==> src/rtl/operand_entry_pkg.sv <==
// Shared types and constants for the operand entry sequencer.
package operand_entry_pkg;

    // Default operand width in bits.
    localparam int OPW_DEF = 3;

    // The FSM state encoding also serves as the LCD prompt on the phase port.
    typedef enum logic [1:0] {
        ST_ENTER_A = 2'd0,
        ST_ENTER_B = 2'd1,
        ST_ISSUE   = 2'd2
    } state_t;

    localparam logic [1:0] PH_ENTER_A = 2'd0;
    localparam logic [1:0] PH_ENTER_B = 2'd1;
    localparam logic [1:0] PH_ISSUE   = 2'd2;

endpackage

==> src/rtl/operand_entry_ctrl_btn_debounce.sv <==
// Pushbutton conditioner: 2-flop synchronizer, stability counter, and a
// registered rising-edge pulse.
module btn_debounce #(
    parameter int DEB_CYCLES = 16
) (
    input  logic clk,
    input  logic reset,
    input  logic btn_raw,
    output logic level,
    output logic rise_p
);

    localparam int CW = (DEB_CYCLES > 2) ? $clog2(DEB_CYCLES) : 1;

    logic [1:0]    r_sync;
    logic [CW-1:0] r_cnt;
    logic          r_level;
    logic          r_level_d;
    logic          r_rise;

    // Synchronize, filter, and edge-detect; everything clears on reset.
    always_ff @(posedge clk) begin
        // NOTE: sequential state uses non-blocking assignments so every flop
        // samples the pre-edge values, regardless of statement order.
        if (reset) begin
            r_sync    <= '0;
            r_cnt     <= '0;
            r_level   <= 1'b0;
            r_level_d <= 1'b0;
            r_rise    <= 1'b0;
        end else begin
            r_sync    <= {r_sync[0], btn_raw};
            r_level_d <= r_level;
            r_rise    <= r_level & ~r_level_d;
            if (r_sync[1] == r_level) begin
                // Input agrees with the filtered level: restart the count.
                r_cnt <= '0;
            end else if (r_cnt == CW'(DEB_CYCLES - 1)) begin
                // Held the new value for DEB_CYCLES samples: accept it.
                r_level <= r_sync[1];
                r_cnt   <= '0;
            end else begin
                r_cnt <= r_cnt + 1'b1;
            end
        end
    end

    assign level  = r_level;
    assign rise_p = r_rise;

endmodule

==> src/rtl/operand_entry_ctrl.sv <==
// Ordered two-operand entry from slide switches with ENTER/CLEAR buttons,
// presenting the captured pair downstream through a valid/ready handshake.
module operand_entry_ctrl
    import operand_entry_pkg::*;
#(
    parameter int DEB_CYCLES = 16,
    parameter int OPW        = OPW_DEF,
    parameter int CNTW       = 8
) (
    input  logic            clk,
    input  logic            reset,
    input  logic [3:0]      buttons,
    input  logic            enter,
    input  logic            clear,
    input  logic            op_ready,
    output logic [OPW-1:0]  in1,
    output logic [OPW-1:0]  in2,
    output logic            op_valid,
    output logic [1:0]      phase,
    output logic [CNTW-1:0] txn_count
);

    logic            w_enter_p;
    logic            w_clear_p;
    logic            w_enter_lvl;
    logic            w_clear_lvl;
    logic [2:0]      w_unused;

    logic [OPW-1:0]  r_sw_s0;
    logic [OPW-1:0]  r_sw_s1;

    state_t          r_state;
    state_t          w_state_nxt;
    logic [OPW-1:0]  r_in1;
    logic [OPW-1:0]  w_in1_nxt;
    logic [OPW-1:0]  r_in2;
    logic [OPW-1:0]  w_in2_nxt;
    logic            r_op_valid;
    logic            w_op_valid_nxt;
    logic [CNTW-1:0] r_txn;
    logic [CNTW-1:0] w_txn_nxt;
    logic            w_xfer;

    // Switch bit 3 and the debounced levels are not needed by this block.
    assign w_unused = {buttons[3], w_enter_lvl, w_clear_lvl};

    btn_debounce #(.DEB_CYCLES(DEB_CYCLES)) u_deb_enter (
        .clk     (clk),
        .reset   (reset),
        .btn_raw (enter),
        .level   (w_enter_lvl),
        .rise_p  (w_enter_p)
    );

    btn_debounce #(.DEB_CYCLES(DEB_CYCLES)) u_deb_clear (
        .clk     (clk),
        .reset   (reset),
        .btn_raw (clear),
        .level   (w_clear_lvl),
        .rise_p  (w_clear_p)
    );

    // Bring the asynchronous switch levels into the clock domain.
    always_ff @(posedge clk) begin
        if (reset) begin
            r_sw_s0 <= '0;
            r_sw_s1 <= '0;
        end else begin
            r_sw_s0 <= buttons[OPW-1:0];
            r_sw_s1 <= r_sw_s0;
        end
    end

    // A transfer only counts while the pair is actually being offered.
    assign w_xfer = (r_state == ST_ISSUE) && r_op_valid && op_ready;

    // Next-state, operand capture and counter update; clear overrides capture
    // but never cancels a transfer the consumer has already taken.
    always_comb begin
        // NOTE: every output of this block gets a default first, so no path
        // leaves a value unassigned and no latch is inferred.
        w_state_nxt    = r_state;
        w_in1_nxt      = r_in1;
        w_in2_nxt      = r_in2;
        w_op_valid_nxt = r_op_valid;
        w_txn_nxt      = r_txn;
        if (w_xfer) begin
            w_txn_nxt = r_txn + 1'b1;
        end
        if (w_clear_p) begin
            w_state_nxt    = ST_ENTER_A;
            w_op_valid_nxt = 1'b0;
        end else begin
            unique case (r_state)
                ST_ENTER_A: begin
                    if (w_enter_p) begin
                        w_in1_nxt   = r_sw_s1;
                        w_state_nxt = ST_ENTER_B;
                    end
                end
                ST_ENTER_B: begin
                    if (w_enter_p) begin
                        w_in2_nxt      = r_sw_s1;
                        w_op_valid_nxt = 1'b1;
                        w_state_nxt    = ST_ISSUE;
                    end
                end
                ST_ISSUE: begin
                    if (w_xfer) begin
                        w_op_valid_nxt = 1'b0;
                        w_state_nxt    = ST_ENTER_A;
                    end
                end
                default: begin
                    w_state_nxt    = ST_ENTER_A;
                    w_op_valid_nxt = 1'b0;
                end
            endcase
        end
    end

    // FSM state, operand registers, valid flag and transaction counter.
    always_ff @(posedge clk) begin
        if (reset) begin
            r_state    <= ST_ENTER_A;
            r_in1      <= '0;
            r_in2      <= '0;
            r_op_valid <= 1'b0;
            r_txn      <= '0;
        end else begin
            r_state    <= w_state_nxt;
            r_in1      <= w_in1_nxt;
            r_in2      <= w_in2_nxt;
            r_op_valid <= w_op_valid_nxt;
            r_txn      <= w_txn_nxt;
        end
    end

    assign in1       = r_in1;
    assign in2       = r_in2;
    assign op_valid  = r_op_valid;
    assign phase     = r_state;
    assign txn_count = r_txn;

endmodule

==> config.mk <==
export PLATFORM = ihp-sg13g2
export DESIGN_NAME = operand_entry_ctrl
export DESIGN_NICKNAME = d
export VERILOG_FILES = /design/src/rtl/operand_entry_pkg.sv /design/src/rtl/operand_entry_ctrl_btn_debounce.sv /design/src/rtl/operand_entry_ctrl.sv
export SDC_FILE = /design/constraint.sdc
export NUM_CORES = 1
export LEC_CHECK = 0
export BUFFER_PORTS_ARGS = -buffer_cell sg13g2_buf_2
export CAP_MARGIN = 20
export CORE_ASPECT_RATIO = 0.7
export CORE_MARGIN = 24
export CORE_UTILIZATION = 25
export CTS_BUF_LIST = sg13g2_buf_16
export CTS_CLUSTER_SIZE = 6
export DETAILED_ROUTE_END_ITERATION = 10
export SLEW_MARGIN = 20
export SYNTH_ARGS = -nofsm -noshare
export SYNTH_HDL_FRONTEND = slang
export SYNTH_SLANG_ARGS = --single-unit
==> constraint.sdc <==
create_clock -name clk -period 0.9 [get_ports clk]
set_input_delay 0.045 -clock clk [delete_from_list [all_inputs] [get_ports clk]]
set_output_delay 0.045 -clock clk [all_outputs]
set_load 0.02 [all_outputs]
==> impl_metrics.json, run 1 <==
{
  "hold_viol": 0,
  "tritoncts": "built",
  "path_cells": "inv_2 > or4_1 > mux2_1 > nor2b_2",
  "slew_headroom": 0.930,
  "worstReg2RegStart": "u_deb_enter.rise_p",
  "final_antenna_net_count": 0,
  "place.gp.congestion": 0.511,
  "hold_end": "r_sw_s0[2]",
  "diodes": 0,
  "antenna_found_initial": 0,
  "worstSetupEndpointType": "flip-flop",
  "wire_per_inst_um": 19.6,
  "p_per_area_nw_per_um2": 1110,
  "p_leak_uw": 0.474,
  "maxSlewViolCount": 0,
  "firstDrtPassIters": 4,
  "dieArea_um2": 25400,
  "h-tree-depth": 3,
  "critical_path.max_stage_delay_ns": 0.27,
  "critPathRequiredTime_ns": 0.94,
  "crit_slowest_cell": "or4_1",
  "irDropWorstVdd_mv": 6.33,
  "worstMarginPinSlew_ns": 0.176,
  "postSynthCellCount": 147,
  "dp.cells": 224,
  "crit_start": "u_deb_enter.rise_p",
  "final_common_cell": "tiehi",
  "grt_max_degree": 9,
  "yosysWarnings": 1,
  "hp-class": "primary input to flip-flop",
  "layout.nets": 247,
  "holdPathStages": 2,
  "cap_violations": 0,
  "rsz0062_at_grt": "true",
  "initial_core_util": 0.268,
  "fin_tns_setup_ns": 0,
  "finalCritPeriodShare": 0.961,
  "ys_ff_latch": 41,
  "clock_sinks": 41,
  "finalNonFillerCells": 243,
  "cpLargestDelayFamily": "simple AND/OR/NAND/NOR gates",
  "rr_worst_depth": 4,
  "drv_fanout": 0,
  "drt_iter0_drc": 43,
  "fmax_mhz": 1160,
  "drive_gt1_frac": 0.206,
  "cp.arrival_ns": 0.90,
  "via_per_inst": 4.63,
  "coreArea_um2": 11500,
  "outcome": "finished clean",
  "skew_ns": 0.00198,
  "yosysUniqueCellTypes": 23,
  "ctsHoldBuffers": 0,
  "grt_pass1_vias": 1202,
  "cts.reportedPaths.clkPinSlew_ns": 0.02,
  "cp-start-kind": "flip-flop",
  "num_tap_cells": 0,
  "wl_metal3_mm": 2.37,
  "r2r-end": "in1[1]",
  "fp-row-count": 23,
  "clock_path_buffers": 2,
  "min_from": "buttons[2]",
  "grt.total_usage": 0.0271,
  "layout_common_cells": "tiehi (41), dfrbpq_1 (37), buf_2 (28)",
  "io_pins": 26,
  "drc": 0,
  "syn_avg_cell_area_um2": 20.9,
  "grt_first_pass_wirelength_mm": 7.42,
  "mappedNetlistArea_um2": 3070,
  "grt_overflow_total": 0,
  "wl_metal2_mm": 2.39,
  "die_x_um": 180,
  "port_buffers": 24,
  "worstSkewPairLatency_ns": 0.16,
  "period_needed_ns": 0.865,
  "via_count": 1126,
  "r2r_slack_ns": 0.03,
  "wl_metal4_um": 6,
  "cts_buffers": 9,
  "die_h_um": 141,
  "hpwl_mm": 3.59,
  "syn_to_final_growth_pct": 36.7,
  "crit_buf_inv": 1,
  "worstSetupPathType": "flip-flop to flip-flop",
  "top_layer_used": "Metal4",
  "setup_viol": 0,
  "clock-root-buffer": "buf_16",
  "totalWireLength_mm": 4.76,
  "cp_max_fo": 3,
  "yosysSeqAreaShare": 0.654,
  "final.fill_count": 736
}
## kinds of logic (layout without fill, tap and decap cells)
group | after synthesis | in the layout | synth area share
flip-flops | 41 | 41 | 0.654
AND/OR/NAND/NOR | 68 | 68 | 0.195
buffers and inverters | 5 | 61 | 0.0106
AO/OA/AOI/OAI | 11 | 11 | 0.0325
XOR/XNOR | 16 | 16 | 0.0757
multiplexers | 5 | 5 | 0.0296
other | 1 | 41 | 0.00236
## Yosys cell counts
library cell | count | area share
dfrbpq_1 | 41 | 0.65
nor2b_1 | 19 | 0.056
nor2_1 | 17 | 0.040
nand2_1 | 10 | 0.024
xnor2_1 | 8 | 0.038
xor2_1 | 8 | 0.038
a21oi_1 | 6 | 0.018
mux2_1 | 5 | 0.030
o21ai_1 | 5 | 0.015
nand3_1 | 4 | 0.012
nand4_1 | 4 | 0.014
buf_1 | 3 | 0.0071
nand2b_1 | 3 | 0.0089
nor4_1 | 3 | 0.011
inv_1 | 2 | 0.0035
nor3_1 | 2 | 0.0059
and2_1 | 1 | 0.0030
nand3b_1 | 1 | 0.0041
nor2b_2 | 1 | 0.0041
or2_1 | 1 | 0.0030
or3_2 | 1 | 0.0047
or4_1 | 1 | 0.0047
tiehi | 1 | 0.0024
## worst register-to-register path, stage by stage (launching register included)
cell and delay (ns):
dfrbpq_2 0.19, inv_2 0.03, or4_1 0.27, mux2_1 0.16, nor2b_2 0.10
## what timing repair did
action | 4_1_cts | 5_1_grt
resized for setup | 0 | 12
endpoints found under the setup margin | 1 | 11
setup buffers | 0 | 3
pin swaps | 1 | 2
## power by group
part	internal (uW)	total, uW	switching [uW]
Sequential	2490	2500	6.01
Combinational	25.9	66.5	40.5
Clock	1470	2070	596
## how the worst max path moves through the flow
stage              endpoint  cells past startpoint
6_report             in1[1]                      4
3_5_place_dp         in1[1]                      3
5_1_grt        txn_count[3]                      5
2_1_floorplan  txn_count[6]                      4
4_1_cts        txn_count[6]                      5
3_3_place_gp   txn_count[6]                      5
## through the flow
stage               area (um2)  worst slack (ns)  hold slack, ns  total power [uW]   util
floorplan                 3360           -0.0196           0.135              2560      -
global placement          3680            0.0305           0.199              2580  0.321
detailed placement        3680            0.0104           0.200              2580  0.321
CTS                       4130           0.00447          0.0225              4680  0.360
global route              4200           -0.0466          0.0193              4780  0.366
finish                    4200            0.0348          0.0351              4640  0.366
## registers in the layout, summed over array words and instances, names as in the netlist
register,count
phase,2
u_deb_enter.r_cnt,4
u_deb_clear.r_level_d,1
r_sw_s1,3
r_sw_s0,3
u_deb_clear.r_cnt,4
in1,3
u_deb_enter.r_sync,2
u_deb_clear.rise_p,1
u_deb_enter.rise_p,1
u_deb_clear.r_sync,2
in2,3
u_deb_clear.level,1
op_valid,1
txn_count,8
u_deb_enter.r_level_d,1
u_deb_enter.level,1
## metal layers
layer / global-route usage / vias to the layer above
Metal4: 0 / 0
Metal1: - / 666
Metal5: 0 / -
Metal3: 0.0520 / 2
Metal2: 0.0568 / 458
## layout make-up
type | instances | area [um2] | share of cell area
Sequential cell | 41 | 2020 | 0.480
Multi-Input combinational cell | 100 | 1050 | 0.251
Clock buffer | 9 | 408 | 0.0973
Timing Repair Buffer | 43 | 370 | 0.0882
Tie cell | 41 | 298 | 0.0709
Clock inverter | 7 | 38.1 | 0.00908
Inverter | 2 | 12.7 | 0.00303
(Power assumes the default switching activity.)
==> inputs of run 2 (changes only) <==
--- a/config.mk
+++ b/config.mk
@@ -7,12 +7,15 @@
 export LEC_CHECK = 0
 export BUFFER_PORTS_ARGS = -buffer_cell sg13g2_buf_2
 export CAP_MARGIN = 20
+export CELL_PAD_IN_SITES_DETAIL_PLACEMENT = 0
+export CELL_PAD_IN_SITES_GLOBAL_PLACEMENT = 1
 export CORE_ASPECT_RATIO = 0.7
 export CORE_MARGIN = 24
 export CORE_UTILIZATION = 25
 export CTS_BUF_LIST = sg13g2_buf_16
 export CTS_CLUSTER_SIZE = 6
 export DETAILED_ROUTE_END_ITERATION = 10
+export PLACE_DENSITY_LB_ADDON = 0.1
 export SLEW_MARGIN = 20
 export SYNTH_ARGS = -nofsm -noshare
 export SYNTH_HDL_FRONTEND = slang
==> impl_metrics.json, run 2 (synthesis results as in run 1) <==
{
  "critPathRequiredTime_ns": 0.93,
  "initial_core_util": 0.268,
  "die_x_um": 180,
  "swShare": 0.138,
  "rsz0062_at_grt": "true",
  "drv_fanout": 0,
  "place.gp.congestion": 0.474,
  "via_per_inst": 4.61,
  "grt_pass1_vias": 1273,
  "die_h_um": 141,
  "crit_start": "phase[1]",
  "layout_common_cells": "tiehi (41), dfrbpq_1 (37), buf_2 (29)",
  "fp-row-count": 23,
  "cp-start-kind": "flip-flop",
  "busiest_layer": "Metal2",
  "finalNonFillerCells": 248,
  "totalWireLength_mm": 4.97,
  "port_buffers": 24,
  "cp.arrival_ns": 0.91,
  "cts.reportedPaths.clkPinSlew_ns": 0.02,
  "period_needed_ns": 0.874,
  "setup_viol": 0,
  "skew_ns": 0.00196,
  "design_area_um2": 4290,
  "via_count": 1144,
  "holdPathStages": 2,
  "worstSetupPathType": "flip-flop to flip-flop",
  "p_leak_uw": 0.473,
  "wire_per_inst_um": 20.0,
  "drc": 0,
  "diodes": 0,
  "fin_util": 0.373,
  "worstMarginPinSlew_ns": 0.171,
  "outcome": "finished clean",
  "finalCritPeriodShare": 0.971,
  "post_dp_cell_area_um2": 3710,
  "grt_first_pass_wirelength_mm": 7.91,
  "worstSetupEndpointType": "flip-flop",
  "h-tree-depth": 3,
  "dieArea_um2": 25400,
  "drt_iter0_drc": 47,
  "use_metal3": 0.0488,
  "cts_buffers": 9,
  "hold_viol": 0,
  "ctsHoldBuffers": 0,
  "hp-class": "primary input to flip-flop",
  "total_power_uw": 4640,
  "place_ws_ns": -0.0128,
  "antenna_found_initial": 0,
  "maxSlewViolCount": 0,
  "p_clk_frac": 0.446,
  "worstSkewPairLatency_ns": 0.16,
  "io_pins": 26,
  "clock_path_buffers": 2,
  "final_common_cell": "tiehi",
  "setup_ws_ns": 0.0263,
  "rr_worst_depth": 3,
  "num_tap_cells": 0,
  "combPwrFrac": 0.014,
  "grt.total_usage": 0.0292,
  "gr-usage-metal4": 0,
  "min_from": "buttons[1]",
  "layout.nets": 252,
  "cap_violations": 0,
  "p_per_area_nw_per_um2": 1080,
  "coreArea_um2": 11500,
  "internal-power_uw": 3990,
  "final_antenna_net_count": 0,
  "grt_max_degree": 9,
  "syn_to_final_growth_pct": 39.6,
  "clock_sinks": 41,
  "drive_gt1_frac": 0.222,
  "cp_max_fo": 6,
  "largest_reg_flops": 8,
  "slew_headroom": 0.932,
  "fmax_mhz": 1140,
  "grt_overflow_total": 0,
  "final.fill_count": 725,
  "clock-root-buffer": "buf_16",
  "firstDrtPassIters": 4,
  "p_seq_frac": 0.539,
  "hpwl_mm": 3.77,
  "irDropWorstVdd_mv": 9.37,
  "dp.cells": 228,
  "switching_power_uw": 642,
  "worstReg2RegStart": "phase[1]",
  "metal2_usage": 0.0707,
  "tritoncts": "built"
}
==> run 2: changes by cell type in the layout (fill, tap and decap cells not counted), sizes merged <==
cell / previous run / this run
buf: 52 / 57
==> run 2: stage by stage <==
stage	hold slack [ns]	setup TNS, ns
CTS	0.0164	0
detailed placement	0.198	-0.0128
finish	0.0339	0
global placement	0.200	-0.0164
floorplan	0.135	-0.0387
global route	0.0116	-0.183
==> run 2: path summary, 6_finish.rpt <==
path | to | slack (ns)
worst max register to register | in1[0] | 0.03
worst max-delay path | in1[0] | 0.03
worst min register to register | u_deb_clear.rise_p | 0.23
worst min-delay path | r_sw_s0[1] | 0.03
==> run 2: layer usage <==
metal	wire length [um]	share of wire
Metal5	0	0
Metal4	0	0
Metal2	2750	0.55
Metal3	2220	0.45
==> run 2: timing repair <==
action / in CTS / in global routing
gates resized for setup: 3 / 15
pin swaps: 1 / 6
setup buffers: 0 / 4
endpoints found under the setup margin: 3 / 12
==> run 2: area by class of cell <==
class / instances / area (um2) / area share
Sequential cell: 41 / 2020 / 0.470
Timing Repair Buffer: 48 / 434 / 0.101
Clock buffer: 9 / 408 / 0.0953
Multi-Input combinational cell: 100 / 1080 / 0.252
Clock inverter: 7 / 38.1 / 0.00889
Tie cell: 41 / 298 / 0.0694
Inverter: 2 / 10.9 / 0.00254
==> run 2: critical path, stage by stage, from the launching register on <==
cell	delay (ns)
dfrbpq_2	0.21
or4_1	0.29
mux2_1	0.16
nor2b_1	0.09
==> run 2: power groups by stage <==
stage          Combinational (uW)  Clock, uW  Sequential (uW)
2_1_floorplan                42.9          0             2520
3_3_place_gp                 61.5          0             2520
3_5_place_dp                 62.9          0             2520
4_1_cts                      63.1       2120             2500
5_1_grt                      75.6       2180             2500
6_report                     64.9       2070             2500
==> inputs of run 3 (changes only) <==
--- a/config.mk
+++ b/config.mk
@@ -5,7 +5,7 @@
 export SDC_FILE = /design/constraint.sdc
 export NUM_CORES = 1
 export LEC_CHECK = 0
-export BUFFER_PORTS_ARGS = -buffer_cell sg13g2_buf_2
+export BUFFER_PORTS_ARGS = -buffer_cell sg13g2_buf_4
 export CAP_MARGIN = 20
 export CELL_PAD_IN_SITES_DETAIL_PLACEMENT = 0
 export CELL_PAD_IN_SITES_GLOBAL_PLACEMENT = 1
==> impl_metrics.json, run 3 (synthesis results as in run 1) <==
{
  "outcome": "finished clean",
  "final_antenna_net_count": 0,
  "finalNonFillerCells": 248,
  "initial_core_util": 0.268,
  "cap_violations": 0,
  "grt_first_pass_wirelength_mm": 7.99,
  "fmax_mhz": 1150,
  "crit_slowest_cell": "or4_1",
  "layout_common_cells": "tiehi (41), dfrbpq_1 (39), buf_4 (26)",
  "fin_hold_ws_ns": 0.0359,
  "crit_buf_inv": 0,
  "setup_viol": 0,
  "place.gp.congestion": 0.477,
  "rsz0062_at_grt": "true",
  "hold_viol": 0,
  "num_tap_cells": 0,
  "die_x_um": 180,
  "setup_ws_ns": 0.0309,
  "switching_power_uw": 642,
  "firstDrtPassIters": 4,
  "irDropWorstVdd_mv": 20.8,
  "worstSetupPathType": "flip-flop to flip-flop",
  "cpLargestDelayFamily": "simple AND/OR/NAND/NOR gates",
  "hpwl_mm": 3.74,
  "wire_per_inst_um": 19.8,
  "fp-row-count": 23,
  "clock_path_buffers": 2,
  "io_pins": 26,
  "ctsHoldBuffers": 0,
  "slew_headroom": 0.935,
  "skew_ns": 0.00233,
  "hp-class": "primary input to flip-flop",
  "period_needed_ns": 0.869,
  "total_power_uw": 4640,
  "final_common_cell": "tiehi",
  "dieArea_um2": 25400,
  "via_per_inst": 4.64,
  "drt_iter0_drc": 26,
  "cts_buffers": 9,
  "worstMarginPinSlew_ns": 0.163,
  "cts.reportedPaths.clkPinSlew_ns": 0.02,
  "p_per_area_nw_per_um2": 1060,
  "totalWireLength_mm": 4.90,
  "tritoncts": "built",
  "drive_gt1_frac": 0.206,
  "coreArea_um2": 11500,
  "finalCritPeriodShare": 0.966,
  "cp-start-kind": "flip-flop",
  "p_leak_uw": 0.468,
  "port_buffers": 24,
  "critical_path.max_stage_delay_ns": 0.29,
  "grt_overflow_total": 0,
  "grt_pass1_vias": 1301,
  "place_ws_ns": -0.0307,
  "layout.nets": 252,
  "diodes": 0,
  "maxSlewViolCount": 0,
  "clock_sinks": 41,
  "path_cells": "or4_1 > mux2_1 > nor2b_2",
  "combPwrFrac": 0.015,
  "dp.cells": 226,
  "grt.total_usage": 0.0291,
  "p_clk_frac": 0.446,
  "critPathRequiredTime_ns": 0.94,
  "antenna_found_initial": 0,
  "die_h_um": 141,
  "fin_tns_setup_ns": 0,
  "largest_reg_flops": 8,
  "worstSetupEndpointType": "flip-flop",
  "syn_to_final_growth_pct": 42.9,
  "via_count": 1151,
  "cp_max_fo": 6,
  "h-tree-depth": 3,
  "grt_max_degree": 9,
  "drc": 0,
  "swShare": 0.138,
  "p_seq_frac": 0.539,
  "cp.arrival_ns": 0.91,
  "internal-power_uw": 4000,
  "clock-root-buffer": "buf_16",
  "worstSkewPairLatency_ns": 0.16,
  "drv_fanout": 0
}
run 3: changes by cell type in the layout (fill, tap and decap cells not counted), moves of 2 or more:
| cell | before | now |
|---|---|---|
| buf_4 | 0 | 26 |
| buf_2 | 29 | 5 |
| buf_8 | 2 | 0 |
| dfrbpq_1 | 37 | 39 |
| dfrbpq_2 | 4 | 2 |
run 3: repair_timing:
action	4_1_cts	5_1_grt
setup buffers	0	6
pin swaps	0	6
endpoints found under the hold margin	0	0
resized for setup	3	7
setup endpoints to repair	6	12
run 3: per-stage QoR:
stage | cell area (um2) | utilization
after global routing | 4390 | 0.382
after detailed placement | 3840 | 0.335
after CTS | 4310 | 0.375
after floorplan | 3360 | -
after global placement | 3840 | 0.335
final | 4390 | 0.382
run 3: worst paths after layout:
kind,from,to,slack (ns),cells past startpoint
hold reg to reg,u_deb_clear.r_level_d,u_deb_clear.rise_p,0.22,1
setup reg to reg,phase[1],in1[1],0.03,3
setup / recovery,phase[1],in1[1],0.03,3
hold / removal,buttons[2],r_sw_s0[2],0.04,2
run 3: final cells by class:
class	count	area (um2)
clock inverter	7	38.1
fill	719	7090
timing repair buffer	48	546
sequential	41	2010
inverter	2	10.9
tie	41	298
multi-input combinational	100	1070
clock buffer	9	408
run 3: worst reg2reg max path, stage delays in order, from the launching register on:
cell      delay, ns
dfrbpq_2       0.21
or4_1          0.29
mux2_1         0.16
nor2b_2        0.09
run 3: power by group through the flow:
stage                     Combinational (uW)  Sequential (uW)  Clock (uW)
after floorplan                         42.9             2520           0
after global placement                  68.8             2520           0
after detailed placement                69.7             2520           0
after CTS                               70.2             2500        2120
after global routing                    81.6             2500        2190
final                                   71.2             2500        2070
run 3: routing by layer:
metal / part of all wire / vias to the layer above / GRT usage / wire length (um)
Metal1: - / 680 / - / -
Metal3: 0.46 / 0 / 0.0500 / 2260
Metal4: 0 / 0 / 0 / 0
Metal5: 0 / - / 0 / 0
Metal2: 0.54 / 471 / 0.0687 / 2640
